<file path="src/rtl/output_formatter_if.sv">
`default_nettype none
// ============================================================================
// Interface : output_formatter_if
// Brief     : Valid/ready byte link from the output formatter to the host.
//             master = formatter side (drives data/valid), slave = host side.
// Revision  : 1.0  initial release
// ============================================================================
interface output_formatter_if;
  logic [7:0] tx_data;
  logic       tx_valid;
  logic       tx_ready;

  modport master (
    output tx_data,
    output tx_valid,
    input  tx_ready
  );

  modport slave (
    input  tx_data,
    input  tx_valid,
    output tx_ready
  );
endinterface
`default_nettype wire

</file>
<file path="src/rtl/output_formatter.sv">
`default_nettype none
// ============================================================================
// Module    : output_formatter
// Brief     : Buffers 3-bit execute output values in a FIFO and sends them to
//             the host as ASCII digits separated by ',', terminated by '\n'
//             once the CPU has halted and the FIFO has drained.
// Options   : OUTFMT_STALL_EN - when defined, stall flags FIFO count >= DEPTH-1;
//             otherwise stall is tied low.
// Revision  : 1.0  initial release
// ============================================================================
module output_formatter #(
  parameter int DEPTH = 8
) (
  input  wire logic       clk,
  input  wire logic       rst_n,
  input  wire logic [2:0] reg_out,
  input  wire logic       out_valid,
  input  wire logic       halt,
  output_formatter_if.master tx,
  output logic            overflow,
  output logic            done,
  output logic            stall
);

  localparam int              c_PW    = $clog2(DEPTH);
  localparam int              c_CW    = c_PW + 1;
  localparam logic [c_CW-1:0] c_DEPTH = c_CW'(DEPTH);

  typedef enum logic [2:0] {
    S_IDLE    = 3'd0,
    S_COMMA   = 3'd1,
    S_DIGIT   = 3'd2,
    S_NEWLINE = 3'd3,
    S_DONE    = 3'd4
  } state_t;

  state_t          r_state;
  state_t          w_state_nxt;
  logic [7:0]      r_tx_data;
  logic [7:0]      w_tx_data_nxt;
  logic            r_tx_valid;
  logic            w_tx_valid_nxt;
  logic [2:0]      r_mem [DEPTH];
  logic [c_PW-1:0] r_wr_ptr;
  logic [c_PW-1:0] r_rd_ptr;
  logic [c_CW-1:0] r_count;
  logic            r_first;
  logic            r_halt_seen;
  logic            r_overflow;

  logic            w_hs;
  logic            w_pop;
  logic            w_push_req;
  logic            w_push;
  logic [7:0]      w_digit;

  // A digit leaves the FIFO only when the host takes it; a push may use the
  // slot freed by a pop in the same cycle, so a full FIFO still accepts then.
  assign w_hs       = r_tx_valid && tx.tx_ready;
  assign w_pop      = (r_state == S_DIGIT) && w_hs;
  assign w_push_req = out_valid && (r_state != S_DONE);
  assign w_push     = w_push_req && ((r_count != c_DEPTH) || w_pop);
  assign w_digit    = 8'h30 + {5'b0, r_mem[r_rd_ptr]};

  assign tx.tx_data  = r_tx_data;
  assign tx.tx_valid = r_tx_valid;
  assign overflow    = r_overflow;
  assign done        = (r_state == S_DONE);

`ifdef OUTFMT_STALL_EN
  localparam logic [c_CW-1:0] c_STALL_LVL = c_CW'(DEPTH - 1);
  assign stall = (r_count >= c_STALL_LVL);
`else
  assign stall = 1'b0;
`endif

  // FIFO storage; contents are don't-care while the entry is not counted.
  always_ff @(posedge clk) begin
    if (w_push) begin
      r_mem[r_wr_ptr] <= reg_out;
    end
  end

  // FIFO pointers/count, stream flags and sticky overflow.
  always_ff @(posedge clk or negedge rst_n) begin
    if (!rst_n) begin
      r_wr_ptr    <= '0;
      r_rd_ptr    <= '0;
      r_count     <= '0;
      r_first     <= 1'b1;
      r_halt_seen <= 1'b0;
      r_overflow  <= 1'b0;
    end else begin
      if (w_push) begin
        r_wr_ptr <= r_wr_ptr + c_PW'(1);
      end
      if (w_pop) begin
        r_rd_ptr <= r_rd_ptr + c_PW'(1);
        r_first  <= 1'b0;
      end
      r_count <= r_count + c_CW'(w_push) - c_CW'(w_pop);
      if (halt) begin
        r_halt_seen <= 1'b1;
      end
      if (w_push_req && !w_push) begin
        r_overflow <= 1'b1;
      end
    end
  end

  // State and registered byte-link outputs.
  always_ff @(posedge clk or negedge rst_n) begin
    if (!rst_n) begin
      r_state    <= S_IDLE;
      r_tx_data  <= 8'h00;
      r_tx_valid <= 1'b0;
    end else begin
      r_state    <= w_state_nxt;
      r_tx_data  <= w_tx_data_nxt;
      r_tx_valid <= w_tx_valid_nxt;
    end
  end

  // Next state and next byte; a presented byte holds until the handshake.
  always_comb begin
    w_state_nxt    = r_state;
    w_tx_data_nxt  = r_tx_data;
    w_tx_valid_nxt = r_tx_valid;
    case (r_state)
      S_IDLE: begin
        if (r_count != '0) begin
          w_tx_valid_nxt = 1'b1;
          if (r_first) begin
            w_state_nxt   = S_DIGIT;
            w_tx_data_nxt = w_digit;
          end else begin
            w_state_nxt   = S_COMMA;
            w_tx_data_nxt = 8'h2C;
          end
        end else if (r_halt_seen) begin
          w_state_nxt    = S_NEWLINE;
          w_tx_data_nxt  = 8'h0A;
          w_tx_valid_nxt = 1'b1;
        end
      end
      S_COMMA: begin
        if (w_hs) begin
          w_state_nxt   = S_DIGIT;
          w_tx_data_nxt = w_digit;
        end
      end
      S_DIGIT: begin
        if (w_hs) begin
          w_state_nxt    = S_IDLE;
          w_tx_valid_nxt = 1'b0;
        end
      end
      S_NEWLINE: begin
        if (w_hs) begin
          w_state_nxt    = S_DONE;
          w_tx_valid_nxt = 1'b0;
        end
      end
      S_DONE: begin
        w_tx_valid_nxt = 1'b0;
      end
      default: begin
        w_state_nxt    = S_IDLE;
        w_tx_valid_nxt = 1'b0;
      end
    endcase
  end

endmodule
`default_nettype wire
</file>
<file path="src/flat_wrapper.sv">
// flat-port wrapper written by rule: the top's interface ports become plain ports
module output_formatter_flat 
#(
  parameter int DEPTH = 8
)
  (clk, rst_n, reg_out, out_valid, halt, overflow, done, stall, tx_tx_data, tx_tx_valid, tx_tx_ready);
  output_formatter_if tx_i ();
  input  wire logic clk;
  input  wire logic rst_n;
  input  wire logic [2:0] reg_out;
  input  wire logic out_valid;
  input  wire logic halt;
  output logic overflow;
  output logic done;
  output logic stall;
  output wire logic [$bits(tx_i.tx_data)-1:0] tx_tx_data;
  output wire logic [$bits(tx_i.tx_valid)-1:0] tx_tx_valid;
  input wire logic [$bits(tx_i.tx_ready)-1:0] tx_tx_ready;
  assign tx_tx_data = tx_i.tx_data;
  assign tx_tx_valid = tx_i.tx_valid;
  assign tx_i.tx_ready = tx_tx_ready;
  output_formatter #(.DEPTH(DEPTH)) u_core (.clk(clk), .rst_n(rst_n), .reg_out(reg_out), .out_valid(out_valid), .halt(halt), .tx(tx_i), .overflow(overflow), .done(done), .stall(stall));
endmodule
</file>
<file path="config.mk">
export PLATFORM = ihp-sg13g2
export DESIGN_NAME = output_formatter_flat
export DESIGN_NICKNAME = d
export VERILOG_FILES = /design/src/rtl/output_formatter_if.sv /design/src/rtl/output_formatter.sv /design/src/flat_wrapper.sv
export SDC_FILE = /design/constraint.sdc
export NUM_CORES = 1
export LEC_CHECK = 0
export BUFFER_PORTS_ARGS = -buffer_cell sg13g2_buf_2
export CELL_PAD_IN_SITES_DETAIL_PLACEMENT = 0
export CELL_PAD_IN_SITES_GLOBAL_PLACEMENT = 1
export CORE_MARGIN = 30
export CORE_UTILIZATION = 49
export CTS_CLUSTER_SIZE = 8
export DETAILED_ROUTE_END_ITERATION = 10
export PLACE_DENSITY = 0.81
export SLEW_MARGIN = 10
export SYNTH_ARGS = -nofsm -noshare
export SYNTH_HDL_FRONTEND = slang
export SYNTH_SLANG_ARGS = --single-unit
</file>
<file path="constraint.sdc">
create_clock -name clk -period 1.6 [get_ports clk]
set_clock_uncertainty 0.1 [all_clocks]
set_input_delay 0 -clock clk [delete_from_list [all_inputs] [get_ports clk]]
set_output_delay 0 -clock clk [all_outputs]
set_load 0.01 [all_outputs]
</file>
Word-level counts from Yosys, hierarchy flattened
Memory sizes are Yosys's and may differ from the RTL's.
Cells that the tools add are included.
{"block": "op_classes", "eq_ne": 11, "muxes": 18, "reduce_logical": 14, "add_sub_neg": 5, "n_bitwise": 2}
{"op": "two-way mux 8 bit", "count": 4}
{"op": "case mux 8 bit (2 select lines)", "count": 1}
{"op": "two-way mux 3 bit", "count": 5}
{"op": "case mux 3 bit (5 select lines)", "count": 1}
{"op": "!= test 2 x 1 -> 1 bit, second input constant", "count": 4}
{"op": "adder 6 x 3 -> 7 bit, first input constant", "count": 1}
{"op": "adder 3 x 1 -> 3 bit, second input constant", "count": 2}
{"op": "== test 3 x 2 -> 1 bit, second input constant", "count": 2}
{"op": "AND reduction 3 bit", "count": 2}
{"op": "logical AND 1 bit", "count": 5}
{"op": "two-way mux 1 bit", "count": 5}
{"op": "AND reduction 5 bit", "count": 1}
{"op": "adder 4 x 1 -> 4 bit", "count": 1}
{"op": "!= test 4 bit, second input constant", "count": 1}
{"op": "nonzero test 4 bit", "count": 1}
{"op": "subtractor 4 x 1 -> 4 bit", "count": 1}
{"op": "== test 3 x 1 -> 1 bit, second input constant", "count": 1}
{"op": "== test 3 bit, second input constant", "count": 1}
{"op": "zero test 3 bit", "count": 1}
{"op": "!= test 3 x 1 -> 1 bit, second input constant", "count": 1}
{"op": "!= test 3 bit, second input constant", "count": 1}
{"op": "case mux 1 bit (3 select lines)", "count": 1}
{"op": "two-way mux 2 bit", "count": 1}
{"op": "inverter 1 bit", "count": 2}
{"op": "4 further kinds", "count": 4}
{"block": "totals", "reg_bits": 25, "ram_bits": 24, "in_bits": 8, "out_inout_bits": 12, "mem_count": 1}
{"memory": "u_core.r_mem", "depth": 8, "word_bits": 3, "rd": 1, "rd_clocked_by_memory_dff": 0, "wr": 1, "line_no": "output_formatter.sv:43", "source": "logic [2:0] r_mem [DEPTH];"}

Logic depth before layout (Yosys ltp)
Gate-level depths: netlist of the first run.
{"block": "logic_depth", "ltp_word": 6, "mapped_depth": 6, "mapped_depth_nobuf": 5}

Worst setup path after synthesis of the first run
Ideal clock, no wire load.
{"block": "synth_path", "path_kind": "reg-to-reg", "from": "register u_core.r_state[2]", "to": "memory u_core.r_mem[6][1]", "t_arrival_ns": 0.983, "required_ns": 1.378, "setup_time_ns": 0.122, "synth_period_minus_slack_ns": 1.205, "path_stages_with_launch": 7, "n_path_buf": 1, "setup_slack_ns": 0.395, "cell_sequence": "dfrbpq_1 nand2b_2 nor3_2 buf_4 nor2_2 nor4_2 mux2_1"}
{"block": "synth_via", "elab_chain_len": 6, "elab_cells_between_ends": 8, "cone_classes": "eq/ne: 2; mux: 2; reduce/logical: 4"}
{"item": "from (decl)", "line_no": "output_formatter.sv:37", "source": "state_t r_state;"}
{"item": "from (signal assigned)", "line_no": "output_formatter.sv:118", "source": "r_state <= w_state_nxt;"}
{"item": "== test 3 x 2 -> 1 bit", "line_no": "output_formatter.sv:60", "source": "assign w_pop = (r_state == S_DIGIT) && w_hs;"}
{"item": "logical AND 1 bit", "line_no": "output_formatter.sv:60"}
{"item": "logical OR 1 bit", "line_no": "output_formatter.sv:62", "source": "assign w_push = w_push_req && ((r_count != c_DEPTH) || w_pop);"}
{"item": "logical AND 1 bit *", "line_no": "output_formatter.sv:62"}
{"item": "two-way mux 1 bit *", "line_no": "output_formatter.sv:79", "source": "if (w_push) begin"}
{"item": "two-way mux 1 bit (not written as such) *", "line_no": "output_formatter.sv:80", "source": "r_mem[r_wr_ptr] <= reg_out;"}
{"item": "to (decl)", "line_no": "output_formatter.sv:43"}
Mark *: on every way between the ends. The rest lies on a longest branch, timed or not.

Worst setup path in the final report of the first run
{"block": "layout_path", "from": "register u_core.r_state[0]", "to": "memory u_core.r_mem[6][1]"}
The elaborated chain is that of the path after synthesis.

==> run summary, run 1 <==
Drt total wl: 5890 microns
Final Slew Violations: 0
WP data arrival: 1.45 ns
Worst skew pair latency: 0.23 ns
H-tree depth: 3
CTS tree: built
Synth top area cells: dfrbpq_1 (56%), mux2_1 (12%), mux4_1 (5.6%)
Critical Path Fanout Max: 8
Setup violators final: 0
Final Non-Filler Cells: 242
Row count: 24
# hold bufs at CTS: 6
Die Span Y: 151 microns
Worst-path cell chain: or2_1 -> o21ai_1 -> nor4_2 -> mux2_1
Initial Utilization: 49.7%
Vias in the first global route: 1593
Status: complete, no violations
Clock Path Buffers: 2
Crit Path Category: reg -> reg
Chip width: 151 microns
Taps Inserted: 0
Share of cells above drive strength 1: 14.5%
Drt pass-1 iters: 4
Seq/Total Area, Yosys: 56.3%
Final core occ: 56.0%
IO Port Bufs: 16
Worst setup SP type: register
Worst EP required: 1.62 ns
Final hold slack: 0.0114 ns
Die area: 22900 sq um
Setup crit end kind: register
Post_cts resized: 0
Final Hold Viols: 0
Layout area overhead: 12.7%
Worst path top cell family by delay: simple AND/OR/NAND/NOR gates
RSZ-0062 raised after global routing: no
Fin crit share: 89.9%
Syn_area_per_cell: 21.9 sq um
Initial antenna violation count: 0
Total gr overflow: 0
Postcts setup bufs: 0
Leakage: 249 nW
Slowest stage delay, CP: 0.34 ns
Tmin final: 1.44 ns
Warnings from Yosys: 1
Core Area: 8230 sq um
Place WS: 0.170 ns
Slew margin rel.: 79.9%
Worst-margin pin slew: 0.503 ns
Hold WC Path Type: in -> reg
Buffers and inverters on the worst path: 0
Via density: 5.80
Nets: 251
Total GRT Usage: 3.65%
Max_cap viols: 0
Number of synthesized register bits: 47
Max-fanout violation count: 0
Netlist cell types: 37
Area leader, netlist: dfrbpq_1
Design area: 4610 sq um
Num CTS Buffers: 9
Setup WS post-layout: 0.162 ns
Placer congestion estimate: 0.482
TNS Setup: 0 ns
Drc violations: 0
Vias: 1403
Antenna diode count: 0
Io pins: 20
DP Area: 4380 sq um
Mapped Cells: 187
Final ANT Viol Nets: 0
Worst VDD drop: 5370 uV
First-pass GRT wire length: 9450 microns
Pwr Density: 932 nW/um^2
DP Cell Count: 226
Dpl hpwl: 4400 microns
Fmax: 0.695 GHz
Cell Area, Synth: 4090 sq um
Largest net degree at the start of global routing: 9
CTS clk-pin slew, worst paths: 0.04 ns
Share of the synthesized area in the top cell type: 56.3%
Initial drt markers: 97
# clock sinks: 47
Avg WL per Cell: 24.4 microns
Pwr Total: 4.30 mW
Clock Tree Root: buf_4
CP max-delay cell: nor4_2
FILL cells: 447
==> layout make-up <==
type / instances / area, sq um / area share [%]
Sequential cell: 47 / 2300 / 49.9
Multi-Input combinational cell: 122 / 1640 / 35.6
Timing Repair Buffer: 30 / 301 / 6.53
Tie cell: 27 / 196 / 4.25
Clock buffer: 9 / 131 / 2.83
Inverter: 6 / 32.7 / 0.708
Clock inverter: 1 / 5.44 / 0.118
==> routing by layer <==
metal   track usage, %  up-vias  wire [microns]
Metal1               -      783               -
Metal2            9.24      618            3230
Metal3            5.77        2            2660
Metal5               0        -               0
Metal4               0        0               7
==> cells by family (layout without fill, tap and decap cells) <==
group | count (synthesis) | after routing | synth area share (%)
muxes | 33 | 33 | 17.6
DFF | 47 | 47 | 56.3
AOI/OAI and AO/OA | 22 | 22 | 5.36
buffers and inverters | 16 | 46 | 3.24
other | 2 | 27 | 0.355
and+or+nand+nor | 57 | 57 | 13.7
xor gates and xnor gates | 10 | 10 | 3.55
==> path summary, 6_finish.rpt <==
check                                  endpoint  depth (start not counted)            startpoint  slack (ns)
max                          u_core.r_mem[6][1]                          4     u_core.r_state[0]        0.16
min                             u_core.overflow                          3             out_valid        0.01
max reg2reg                  u_core.r_mem[6][1]                          4     u_core.r_state[0]        0.16
min reg2reg                u_core.tx.tx_data[1]                          2  u_core.tx.tx_data[1]        0.19
max in group asynchronous       u_core.overflow                          3                 rst_n        0.88
min in group asynchronous    u_core.r_halt_seen                          2                 rst_n        0.24
==> report_power, final <==
group / switching (mW) / total (mW) / internal, mW
registers: 0.317 / 2.68 / 2.37
logic: 0.444 / 1.16 / 0.717
clock network: 0.242 / 0.451 / 0.208
==> cell usage after synthesis (all sizes together) <==
master,n
xor2,1
a21oi,10
and2,4
mux2,27
tielo,1
nor3,5
dfrbpq,47
nor2,10
nand2,10
mux4,6
or2,6
o21ai,5
nand3,4
or4,1
nor4,2
or3,1
a22oi,3
a21o,4
xnor2,9
nand2b,4
nor2b,4
nand4,5
nand3b,1
buf,10
inv,6
tiehi,1
==> registers in the layout (all words and copies together) (netlist names), 3 cells and up <==
name               cells
u_core.r_wr_ptr        3
u_core.r_count         4
u_core.r_rd_ptr        3
u_core.tx.tx_data      6
u_core.r_state         3
u_core.r_mem          24
==> worst register-to-register path, stage by stage, from the launching register on <==
cell and delay, ns:
dfrbpq_1 0.27, or2_1 0.13, o21ai_1 0.25, nor4_2 0.34, mux2_1 0.22
==> placed cells by master (no fill, tap or decap), types with 2 or more instances in the layout <==
cell / count
mux2_1: 27
mux4_1: 6
a21o_1: 4
buf_4: 9
dlygate4sd3_1: 6
xnor2_1: 9
nor3_1: 2
nand2b_1: 3
nor2b_1: 3
dfrbpq_1: 47
tiehi: 24
nor3_2: 3
tielo: 3
nor2_1: 9
nand4_1: 5
and2_1: 3
a22oi_1: 3
nand3_1: 4
o21ai_1: 5
inv_1: 7
buf_2: 16
a21oi_1: 10
nand2_1: 9
buf_1: 8
or2_1: 5
Note: power is estimated with default switching activity, not from simulation.
==> run 2: changes to the inputs <==
==> constraint.sdc (replaced) <==
create_clock -name clk -period 1.6 [get_ports clk]
set_clock_uncertainty 0.1 [all_clocks]
set_input_delay 0.16 -clock clk [delete_from_list [all_inputs] [get_ports clk]]
set_output_delay 0.16 -clock clk [all_outputs]
set_load 0.01 [all_outputs]
==> run 2 against run 1 <==
Final area fell by 1.8%. Critical path depth unchanged. Hold slack improved by 0.034 ns. Via count decreased by 0.21%. Non-clock buffer count fell by 5. First-iteration DRC count is 16% lower. Die area unchanged. Sequential cell count stayed put. Maximum frequency down 0.46%. Largest cell class unchanged.
==> run summary, run 2 (same netlist as run 1, synthesis figures left out) <==
Vias: 1400 (was 1403)
Clock Path Buffers: 2 (unchanged)
Tmin final: 1.44 ns (about the same)
Worst EP required: 1.62 ns (about the same)
Crit Path Category: reg -> reg (unchanged)
Drt pass-1 iters: 4 (unchanged)
CTS tree: built (unchanged)
R2r endpoint: u_core.r_mem[6][0] (was u_core.r_mem[6][1])
DP Area: 4380 sq um (unchanged)
Core Area: 8230 sq um (unchanged)
Pwr Total: 4.29 mW (was 4.30 mW)
Most frequent cells in the layout: dfrbpq_1 (47), mux2_1 (27), tiehi (24) (unchanged)
Io pins: 20 (unchanged)
Max reg flops: 24 (unchanged)
# clock sinks: 47 (unchanged)
Metal3 WL: 2660 microns (about the same)
Num CTS Buffers: 9 (unchanged)
Chip width: 151 microns (unchanged)
Max-fanout violation count: 0 (unchanged)
Share of cells above drive strength 1: 14.8% (was 14.5%)
Slew margin rel.: 80.9% (was 79.9%)
WL Metal4: 22 microns (was 7 microns)
Die Span Y: 151 microns (unchanged)
# hold bufs at CTS: 1 (was 6)
Post_cts resized: 0 (unchanged)
Fin crit share: 90.3% (was 89.9%)
Worst skew pair latency: 0.23 ns (about the same)
Clock Tree Root: buf_4 (unchanged)
Fmax: 0.692 GHz (was 0.695 GHz)
Vias in the first global route: 1553 (was 1593)
Setup violators final: 0 (unchanged)
Postcts setup bufs: 0 (unchanged)
Metal2 wire length: 3190 microns (was 3230 microns)
Design area: 4530 sq um (was 4610 sq um)
Most common cell after layout, fill and taps aside: dfrbpq_1 (unchanged)
Via density: 5.91 (was 5.80)
Setup crit end: u_core.r_mem[6][0] (was u_core.r_mem[6][1])
H-tree depth: 3 (unchanged)
Pwr Density: 947 nW/um^2 (was 932 nW/um^2)
CP Launch Point: u_core.r_state[0] (unchanged)
CTS clk-pin slew, worst paths: 0.04 ns (about the same)
Initial Utilization: 49.7% (unchanged)
Avg WL per Cell: 24.8 microns (was 24.4 microns)
Status: complete, no violations (unchanged)
Final ANT Viol Nets: 0 (unchanged)
Worst-margin pin slew: 0.479 ns (was 0.503 ns)
Hold WC Path Type: in -> async (was in -> reg)
Drc violations: 0 (unchanged)
Critical Path Fanout Max: 8 (unchanged)
Largest net degree at the start of global routing: 9 (unchanged)
First-pass GRT wire length: 9400 microns (was 9450 microns)
Taps Inserted: 0 (unchanged)
R2R cell count: 4 (unchanged)
Row count: 24 (unchanged)
Most flops, register: u_core.r_mem (unchanged)
Initial drt markers: 81 (was 97)
IO Port Bufs: 16 (unchanged)
Initial antenna violation count: 0 (unchanged)
FF-to-FF setup slack: 0.16 ns (about the same)
Antenna diode count: 0 (unchanged)
Highest metal used: Metal4 (unchanged)
Max_cap viols: 0 (unchanged)
Dpl hpwl: 4390 microns (was 4400 microns)
Total GRT Usage: 3.66% (was 3.65%)
Worst VDD drop: 6760 uV (was 5370 uV)
Layout area overhead: 10.7% (was 12.7%)
WP data arrival: 1.46 ns (was 1.45 ns)
Worst setup SP type: register (unchanged)
Critical R2R Launch: u_core.r_state[0] (unchanged)
Total gr overflow: 0 (unchanged)
Die area: 22900 sq um (unchanged)
RSZ-0062 raised after global routing: no (unchanged)
Setup crit end kind: register (unchanged)
Drt total wl: 5870 microns (was 5890 microns)
Final Hold Viols: 0 (unchanged)
Nets: 246 (was 251)
Final Slew Violations: 0 (unchanged)
TNS Setup: 0 ns (unchanged)
Leakage: 253 nW (was 249 nW)
Placer congestion estimate: 0.482 (about the same)
-- run 2: layout make-up --
type	count	area, sq um
Inverter	6	32.7
Timing Repair Buffer	25	220
Clock inverter	1	5.44
Multi-Input combinational cell	122	1640
Clock buffer	9	131
Tie cell	27	196
Fill cell	452	3700
Sequential cell	47	2300
-- run 2: worst max-delay path, cell delays in order, from the launching register on --
cell	delay [ns]
dfrbpq_1	0.27
or2_1	0.13
o21ai_1	0.24
nor4_2	0.36
mux2_1	0.23
-- run 2: power by group --
part / internal, mW / switching, mW
combinational: 0.711 / 0.443
clock: 0.208 / 0.243
sequential: 2.37 / 0.315
-- run 2: worst min path at each step --
stage                    start  slack, ns                end  depth (start not counted)
6_report                 rst_n       0.04  u_core.r_state[0]                          1
5_1_grt                  rst_n       0.02  u_core.r_state[0]                          1
4_1_cts                  rst_n       0.03  u_core.r_state[0]                          1
3_5_place_dp   u_core.overflow       0.18    u_core.overflow                          1
3_3_place_gp   u_core.overflow       0.18    u_core.overflow                          1
2_1_floorplan            rst_n       0.16    u_core.overflow                          0
-- run 2: routing by layer --
metal	track usage, %	vias up
Metal5	0	-
Metal4	0	0
Metal1	-	771
Metal3	5.90	9
Metal2	9.10	620
-- run 2: through the flow --
step	hold WS, ns	setup WS [ns]	cells	util (%)
6_report	0.0449	0.155	237	55.0
3_5_place_dp	0.176	0.161	226	53.2
5_1_grt	0.0243	0.0750	237	55.0
4_1_cts	0.0349	0.145	237	55.0
2_1_floorplan	0.157	0.395	212	-
3_3_place_gp	0.177	0.157	226	53.2
